===== src/rtl/uart_rx_cmd_parser.sv =====
// Command-frame parser behind the UART receiver: decodes write/read/ALU frames into one-cycle strobes.
// Optional inter-byte timeout abort enabled by defining RX_CMD_TIMEOUT_EN.
module uart_rx_cmd_parser #(
   parameter int ADDR_W      = 4,
   parameter int FUN_W       = 4,
   parameter int TIMEOUT_CYC = 1024
) (
   input  logic              CLK,
   input  logic              RST,
   input  logic              rx_valid,
   input  logic [7:0]        rx_data,
   input  logic              rx_err,
   output logic              rf_wr_en,
   output logic              rf_rd_en,
   output logic [ADDR_W-1:0] rf_addr,
   output logic [7:0]        rf_wr_data,
   output logic              alu_en,
   output logic [FUN_W-1:0]  alu_fun,
   output logic              frame_done,
   output logic              cmd_err
);

   typedef enum logic [2:0] {
      S_IDLE, S_WR_ADDR, S_WR_DATA, S_RD_ADDR, S_ALU_OPA, S_ALU_OPB, S_ALU_FUN
   } state_t;

   state_t            state_q, state_d;
   logic [ADDR_W-1:0] wr_addr_q, wr_addr_d;
   logic              rf_wr_en_q, rf_wr_en_d;
   logic              rf_rd_en_q, rf_rd_en_d;
   logic [ADDR_W-1:0] rf_addr_q, rf_addr_d;
   logic [7:0]        rf_wr_data_q, rf_wr_data_d;
   logic              alu_en_q, alu_en_d;
   logic [FUN_W-1:0]  alu_fun_q, alu_fun_d;
   logic              frame_done_q, frame_done_d;
   logic              cmd_err_q, cmd_err_d;
   logic              expire;

`ifdef RX_CMD_TIMEOUT_EN
   localparam int CNT_W = $clog2(TIMEOUT_CYC + 1);
   logic [CNT_W-1:0] cnt_q, cnt_d;

   // Counts idle cycles mid-frame; any received byte or abort restarts it.
   always_comb begin
      cnt_d  = '0;
      expire = 1'b0;
      if (!rx_valid && !rx_err && state_q != S_IDLE) begin
         if (cnt_q == CNT_W'(TIMEOUT_CYC - 1)) expire = 1'b1;
         else                                  cnt_d  = cnt_q + CNT_W'(1);
      end
   end

   always_ff @(posedge CLK) begin
      if (RST) cnt_q <= '0;
      else     cnt_q <= cnt_d;
   end
`else
   assign expire = 1'b0;
`endif

   always_comb begin
      state_d      = state_q;
      wr_addr_d    = wr_addr_q;
      rf_wr_en_d   = 1'b0;
      rf_rd_en_d   = 1'b0;
      rf_addr_d    = rf_addr_q;
      rf_wr_data_d = rf_wr_data_q;
      alu_en_d     = 1'b0;
      alu_fun_d    = alu_fun_q;
      frame_done_d = 1'b0;
      cmd_err_d    = 1'b0;
      if (rx_err) begin
         cmd_err_d = 1'b1;
         state_d   = S_IDLE;
      end else if (rx_valid) begin
         case (state_q)
            S_IDLE: begin
               case (rx_data)
                  8'hAA:   state_d = S_WR_ADDR;
                  8'hBB:   state_d = S_RD_ADDR;
                  8'hCC:   state_d = S_ALU_OPA;
                  8'hDD:   state_d = S_ALU_FUN;
                  default: cmd_err_d = 1'b1;
               endcase
            end
            S_WR_ADDR: begin
               wr_addr_d = rx_data[ADDR_W-1:0];
               state_d   = S_WR_DATA;
            end
            S_WR_DATA: begin
               rf_wr_en_d   = 1'b1;
               rf_addr_d    = wr_addr_q;
               rf_wr_data_d = rx_data;
               frame_done_d = 1'b1;
               state_d      = S_IDLE;
            end
            S_RD_ADDR: begin
               rf_rd_en_d   = 1'b1;
               rf_addr_d    = rx_data[ADDR_W-1:0];
               frame_done_d = 1'b1;
               state_d      = S_IDLE;
            end
            // Operands land in fixed registers 0 and 1 ahead of the ALU launch.
            S_ALU_OPA: begin
               rf_wr_en_d   = 1'b1;
               rf_addr_d    = ADDR_W'(0);
               rf_wr_data_d = rx_data;
               state_d      = S_ALU_OPB;
            end
            S_ALU_OPB: begin
               rf_wr_en_d   = 1'b1;
               rf_addr_d    = ADDR_W'(1);
               rf_wr_data_d = rx_data;
               state_d      = S_ALU_FUN;
            end
            S_ALU_FUN: begin
               alu_en_d     = 1'b1;
               alu_fun_d    = rx_data[FUN_W-1:0];
               frame_done_d = 1'b1;
               state_d      = S_IDLE;
            end
            default: state_d = S_IDLE;
         endcase
      end else if (expire) begin
         cmd_err_d = 1'b1;
         state_d   = S_IDLE;
      end
   end

   always_ff @(posedge CLK) begin
      if (RST) begin
         state_q      <= S_IDLE;
         wr_addr_q    <= '0;
         rf_wr_en_q   <= 1'b0;
         rf_rd_en_q   <= 1'b0;
         rf_addr_q    <= '0;
         rf_wr_data_q <= 8'h00;
         alu_en_q     <= 1'b0;
         alu_fun_q    <= '0;
         frame_done_q <= 1'b0;
         cmd_err_q    <= 1'b0;
      end else begin
         state_q      <= state_d;
         wr_addr_q    <= wr_addr_d;
         rf_wr_en_q   <= rf_wr_en_d;
         rf_rd_en_q   <= rf_rd_en_d;
         rf_addr_q    <= rf_addr_d;
         rf_wr_data_q <= rf_wr_data_d;
         alu_en_q     <= alu_en_d;
         alu_fun_q    <= alu_fun_d;
         frame_done_q <= frame_done_d;
         cmd_err_q    <= cmd_err_d;
      end
   end

   assign rf_wr_en   = rf_wr_en_q;
   assign rf_rd_en   = rf_rd_en_q;
   assign rf_addr    = rf_addr_q;
   assign rf_wr_data = rf_wr_data_q;
   assign alu_en     = alu_en_q;
   assign alu_fun    = alu_fun_q;
   assign frame_done = frame_done_q;
   assign cmd_err    = cmd_err_q;

endmodule


===== config.mk =====
export PLATFORM = ihp-sg13g2
export DESIGN_NAME = uart_rx_cmd_parser
export DESIGN_NICKNAME = d
export VERILOG_FILES = /design/src/rtl/uart_rx_cmd_parser.sv
export SDC_FILE = /design/constraint.sdc
export NUM_CORES = 1
export LEC_CHECK = 0
export BUFFER_PORTS_ARGS = -buffer_cell sg13g2_buf_2
export CORE_UTILIZATION = 50
export CTS_BUF_LIST = sg13g2_buf_8
export DETAILED_ROUTE_END_ITERATION = 16
export PLACE_DENSITY = 0.82
export SLEW_MARGIN = 40
export SYNTH_ARGS = -nofsm -noshare
export SYNTH_HDL_FRONTEND = slang
export SYNTH_SLANG_ARGS = --single-unit

===== constraint.sdc =====
create_clock -name CLK -period 0.95 [get_ports CLK]
set_input_delay 0.19 -clock CLK [delete_from_list [all_inputs] [get_ports CLK]]
set_output_delay 0.19 -clock CLK [all_outputs]
set_load 0.03 [all_outputs]

==> impl_metrics.toml, run 1 <==
[floorplanning]
placement_rows = 18
floorplan.io_pins = 33
die_area_mm2 = 0.0114
core_area_mm2 = 0.00483
die_x_um = 107
die_height_um = 107
starting_density_of_the_core_pct = 53.2
tap_cells = 0

[placement]
dp_hpwl_mm = 3.88
dpl.cell_count = 218
finalWeightedCongestion = 0.551
buffer_ports.inserted = 32

[min_path]
hold_path.startpoint = "rx_valid"
hold_path.class = "input pin to flip-flop"
worst_hold_path.num_cells = 3
holdPathEnd = "cmd_err"

[power]
p_comb_share_pct = 4.4
power_per_cell_area_mw_per_mm2 = 693
sequential_group_share_of_total_power_pct = 68.1
max-vdd-ir-drop_mv = 5.62
p_leak_nw = 115
power.total_mw = 2.35
sw_frac_of_total_pct = 13.8
power_frac_clock_pct = 27.5
intPower_mw = 2.03
power.switching_mw = 0.324

[synthesis]
synth_cell_types = 27
synthCells = 144
netlist_area_before_placement_mm2 = 0.00257
ys.warnings.count = 1
synth.avg_cell_area_um2 = 17.9
synth_sequential_area_ratio_pct = 53.3
postSynthRegisterBits = 28

[clock_tree]
cts-root-buf = "sg13g2_buf_8"
cts-htree-levels = 2
ctsLongestPathBuffers = 2
clock_tree_from_tritoncts = "built"
worst_setup_hold_path_clk_slew_ns = 0.03
number_of_buffers_created_by_cts = 5
cts.sink_count = 28
clock_latency_ns = 0.14

[sta]
drv_fanout = 0
layout_min_cycle_time_ns = 1.02
setup_viol = 13
maxSlewHeadroom_pct = 91.9
min_period_over_period_pct = 108
timing_max_transition_violations_final = 0
timing.hold.ws_ns = 0.279
final_setup_slack_of_the_worst_path_ns = -0.0717
fin_tns_setup_ns = -0.708
finalClockSkew_ns = 0.00134
total_count_of_hold_check_failures_in_the_final_report = 0
rsz0062_at_grt = "true"
max_freq_mhz = 979
worstMarginPinSlew_ns = 0.204

[grt]
grtUsagemetal4_pct = 0
groute.usage.overall_pct = 6.46
antenna_found_initial = 0
globalRouteOverflowTotal = 0
grt_first_pass_wirelength_mm = 7.93
globalRoutemetal2Util_pct = 17.6
grt_busiest_layer = "Metal2"
globalRoutemetal3Util_pct = 9.29
grt_start_max_net_pins = 9
grt_pass1_vias = 1288

[cells_and_area]
most-common-layout-cells = "33 x sg13g2_buf_2, 28 x sg13g2_tiehi, 25 x sg13g2_dfrbpq_1, 22 x sg13g2_buf_1, 15 x sg13g2_nor2b_1"
layout.core_utilization_pct = 70.2
fin_nets = 241
final-instance-count-excl-fill = 227
final_common_cell = "sg13g2_buf_2"
insertedDiodeCount = 0
area_growth_syn_to_layout_pct = 31.9
drive_above_1_share_pct = 22.9

[routing]
initialDrtViolationCount = 130
wl_per_cell_um = 21.8
routed_wirelength_mm = 4.95
vias = 1221
firstDrtPassIters = 4
drt.antenna.violating_nets = 0
drt-vias-per-instance = 5.38
drc = 0

[outcome]
failed_checks = "negative setup slack"
outcome = "complete, but fails checks"

[worst_setup_path]
timing.reg2reg.setup_slack_ns = -0.07
signal_arrival_time_at_the_worst_endpoint_ns = 1.04
start_kind = "flip-flop"
critPathLaunch = "state_q[2]"
path_max_fanout = 8
end_kind = "flip-flop"
timing_worst_setup_path_type = "flip-flop to flip-flop"
timing.rr.start = "state_q[2]"
reg2reg_to = "rf_wr_data[4]"
worstPathRequired_ns = 0.97
timing.reg2reg.worst_path_depth = 6

[run]
timing.max_cap.violations = 0
critical path, cell delays in order, from the launching register on:
cell	delay, ns
sg13g2_dfrbpq_2	0.21
sg13g2_xor2_1	0.15
sg13g2_nand3_1	0.12
sg13g2_buf_4	0.11
sg13g2_buf_16	0.08
sg13g2_mux2_1	0.14
sg13g2_nor2b_2	0.10
synth_stat cells:
library cell | number | area share [%]
sg13g2_buf_2 | 4 | 1.4
sg13g2_nand2b_1 | 10 | 3.5
sg13g2_nand3b_1 | 1 | 0.49
sg13g2_a221oi_1 | 5 | 2.8
sg13g2_nor2_1 | 7 | 2.0
sg13g2_buf_4 | 1 | 0.56
sg13g2_xor2_1 | 2 | 1.1
sg13g2_and4_1 | 1 | 0.56
sg13g2_a21oi_1 | 12 | 4.2
sg13g2_nor2b_1 | 18 | 6.3
sg13g2_buf_8 | 1 | 0.92
sg13g2_nand2_1 | 8 | 2.3
sg13g2_or3_1 | 1 | 0.49
sg13g2_buf_1 | 3 | 0.85
sg13g2_nor2b_2 | 1 | 0.49
sg13g2_or4_1 | 1 | 0.56
sg13g2_and3_1 | 2 | 0.99
sg13g2_inv_1 | 7 | 1.5
sg13g2_o21ai_1 | 4 | 1.4
sg13g2_dfrbpq_1 | 28 | 53
sg13g2_nor3_1 | 3 | 1.1
sg13g2_or2_1 | 3 | 1.1
sg13g2_tiehi | 1 | 0.28
sg13g2_nand3_1 | 2 | 0.71
sg13g2_a22oi_1 | 5 | 2.1
sg13g2_a21o_1 | 1 | 0.49
sg13g2_mux2_1 | 12 | 8.5
flip-flops by register name, summed over array words and instances (netlist names):
name and cells:
alu_en 1, alu_fun 4, cmd_err 1, frame_done 1, rf_addr 4, rf_rd_en 1, rf_wr_data 8, rf_wr_en 1
state_q 3, wr_addr_q 4
timing repair:
item | 4_1_cts | 5_1_grt
setup buffers | 3 | 2
gates resized for setup | 5 | 8
hold buffers | 0 | 0
endpoints found under the setup margin | 11 | 23
pin swaps | 2 | 2
power groups by stage:
stage	Clock [mW]	Sequential (mW)	Combinational [mW]
2_1_floorplan	0	1.62	0.0455
3_3_place_gp	0	1.62	0.0947
3_5_place_dp	0	1.62	0.0984
4_1_cts	0.661	1.60	0.0992
5_1_grt	0.703	1.60	0.115
6_report	0.647	1.60	0.103
worst max path at each step:
stage,to,slack [ns],cells after the start
after floorplan,rf_wr_data[5],0.03,6
after global placement,rf_wr_data[3],-0.03,6
after detailed placement,rf_wr_data[6],-0.09,6
after CTS,rf_wr_data[6],-0.02,6
after global routing,rf_wr_data[4],-0.11,6
final,rf_wr_data[4],-0.07,6
per-layer routing:
| metal | share of wire, % | wire (um) | vias to the layer above |
|---|---|---|---|
| Metal2 | 56 | 2800 | 527 |
| Metal5 | 0 | 0 | - |
| Metal3 | 41 | 2020 | 39 |
| Metal4 | 2.7 | 136 | 0 |
| Metal1 | - | - | 655 |
logic make-up after synthesis:
group                  after synthesis  synth area share (%)
flip-flops                          28                  53.3
other                                1                 0.282
multiplexers                        12                  8.46
AND/OR/NAND/NOR                     58                  20.5
XOR/XNOR                             2                  1.13
AO/OA/AOI/OAI                       27                  11.1
buffers and inverters               16                  5.22
layout make-up:
cell class                 instances  area [um^2]
timing repair buffer              60          581
sequential                        28         1380
multi-input combinational         99         1080
tie                               28          203
clock buffer                       5          118
fill                             211         1440
inverter                           7         38.1
metrics by stage:
step                instance area (um^2)  setup slack, ns
finish                              3390          -0.0717
floorplan                           2770           0.0318
global placement                    3170          -0.0343
global route                        3390           -0.110
CTS                                 3350          -0.0205
detailed placement                  3170          -0.0929
Note: power is estimated with default switching activity, not from simulation.
==> run 2, diff against run 1 <==
--- a/config.mk
+++ b/config.mk
@@ -6,6 +6,7 @@
 export NUM_CORES = 1
 export LEC_CHECK = 0
 export BUFFER_PORTS_ARGS = -buffer_cell sg13g2_buf_2
+export CORE_ASPECT_RATIO = 0.9
 export CORE_UTILIZATION = 50
 export CTS_BUF_LIST = sg13g2_buf_8
 export DETAILED_ROUTE_END_ITERATION = 16
==> constraint.sdc (replaced) <==
create_clock -name CLK -period 0.95 [get_ports CLK]
set_input_delay 0.19 -clock CLK [delete_from_list [all_inputs] [get_ports CLK]]
set_output_delay 0.19 -clock CLK [all_outputs]
set_load 0.005 [all_outputs]
==> run 2 against run 1 <==
The run still ends with negative setup slack unresolved; cell count increased by 0.44%; sequential power about the same; final area increased by 0.27%; clock-buffer cell count unchanged; setup slack gained 0.065 ns; clock skew grew 0.0019 ns; combinational power is 5% lower; global-route usage about the same; clock power rose by 0.9%; largest power group unchanged.
==> impl_metrics.toml, run 2 (synthesis results as in run 1) <==
[floorplanning]
starting_density_of_the_core_pct = 53.5
die_x_um = 111
tap_cells = 0
floorplan.io_pins = 33
die_height_um = 103
core_area_mm2 = 0.00481
die_area_mm2 = 0.0114
placement_rows = 17

[placement]
dp_hpwl_mm = 3.81
dpl.cell_count = 216
finalWeightedCongestion = 0.511
buffer_ports.inserted = 32

[sta]
rsz0062_at_grt = "true"
maxSlewHeadroom_pct = 92.0
drv_fanout = 0
min_period_over_period_pct = 101
final_setup_slack_of_the_worst_path_ns = -0.00682
layout_min_cycle_time_ns = 0.957
setup_viol = 5
timing_max_transition_violations_final = 0
finalClockSkew_ns = 0.00328
worstMarginPinSlew_ns = 0.201
max_freq_mhz = 1050
total_count_of_hold_check_failures_in_the_final_report = 0

[grt]
groute.usage.overall_pct = 6.47
grt_first_pass_wirelength_mm = 8.24
globalRouteOverflowTotal = 0
grt_start_max_net_pins = 9
antenna_found_initial = 0
grt_pass1_vias = 1311

[cells_and_area]
area_growth_syn_to_layout_pct = 32.3
max_reg_flops = 8
insertedDiodeCount = 0
most-common-layout-cells = "35 x sg13g2_buf_2, 28 x sg13g2_tiehi, 25 x sg13g2_dfrbpq_1, 21 x sg13g2_buf_1, 12 x sg13g2_mux2_1"
drive_above_1_share_pct = 27.2
final_common_cell = "sg13g2_buf_2"
nFillCells = 230
fin_nets = 242
final-instance-count-excl-fill = 228

[power]
power.total_mw = 2.35
max-vdd-ir-drop_mv = 4.29
p_leak_nw = 108
power_per_cell_area_mw_per_mm2 = 691

[outcome]
outcome = "complete, but fails checks"
failed_checks = "negative setup slack"

[worst_setup_path]
path_max_fanout = 5
signal_arrival_time_at_the_worst_endpoint_ns = 0.98
timing_worst_setup_path_type = "flip-flop to flip-flop"
start_kind = "flip-flop"
worstPathRequired_ns = 0.97
end_kind = "flip-flop"

[min_path]
hold_path.class = "input pin to flip-flop"

[routing]
firstDrtPassIters = 4
vias = 1261
drt-vias-per-instance = 5.53
routed_wirelength_mm = 5.00
initialDrtViolationCount = 81
drc = 0
wl_per_cell_um = 21.9
drt.antenna.violating_nets = 0

[clock_tree]
number_of_buffers_created_by_cts = 5
clock_latency_ns = 0.14
cts-htree-levels = 2
cts.sink_count = 28
post_cts_hold_buffer_count = 0
worst_setup_hold_path_clk_slew_ns = 0.03
cts-root-buf = "sg13g2_buf_8"
ctsLongestPathBuffers = 2
clock_tree_from_tritoncts = "built"

[run]
timing.max_cap.violations = 0
## run 2: changes by cell type in the layout (fill, tap and decap cells not counted), sizes merged
cell and delta:
buf +1
## run 2: cell type report
cell class	count	area (um^2)	share of cell area [%]
clock buffers	5	118	3.46
tie cells	28	203	5.97
repair buffers	61	561	16.5
flip-flops and latches	28	1380	40.5
multi-input cells	99	1110	32.5
inverters	7	38.1	1.12
## run 2: through the flow
step	instance area [um^2]	setup slack, ns	setup TNS (ns)	utilization (%)	hold slack, ns
2_1_floorplan	2770	0.0338	0	-	0.283
3_3_place_gp	3150	-0.0238	-0.110	65.4	0.291
3_5_place_dp	3150	-0.0488	-0.429	65.4	0.295
4_1_cts	3310	-0.0274	-0.105	68.8	0.235
5_1_grt	3400	-0.0701	-1.09	70.7	0.252
6_report	3400	-0.00682	-0.0172	70.7	0.245
## run 2: routing by layer
metal	GRT usage, %	vias up	wire, um
Metal5	0	-	0
Metal4	0	0	116
Metal3	9.70	29	2090
Metal2	17.1	575	2790
Metal1	-	657	-
## run 2: where the power goes
| part | internal [mW] | switching (mW) | total [mW] |
|---|---|---|---|
| combinational | 0.0374 | 0.0602 | 0.0976 |
| sequential | 1.60 | 0.00125 | 1.60 |
| clock | 0.389 | 0.265 | 0.653 |
## run 2: worst paths after layout
path | startpoint | to | slack [ns] | cells after the start
setup reg to reg | state_q[1] | rf_wr_data[3] | -0.007 | 5
setup / recovery | state_q[1] | rf_wr_data[3] | -0.007 | 5
hold reg to reg | rf_addr[1] | rf_addr[1] | 0.30 | 2
hold / removal | rx_err | cmd_err | 0.24 | 3
## run 2: critical path, stage by stage, from the launching register on
cell and delay (ns):
sg13g2_dfrbpq_2 0.21, sg13g2_xor2_1 0.13, sg13g2_nand3_1 0.14, sg13g2_buf_4 0.12, sg13g2_mux2_1 0.13, sg13g2_nor2b_2 0.10
## run 2: what timing repair did
action | CTS | global route
setup buffers | 4 | 5
endpoints found under the setup margin | 12 | 24
cloned | 0 | 0
resized for setup | 3 | 18
pin swaps | 3 | 8
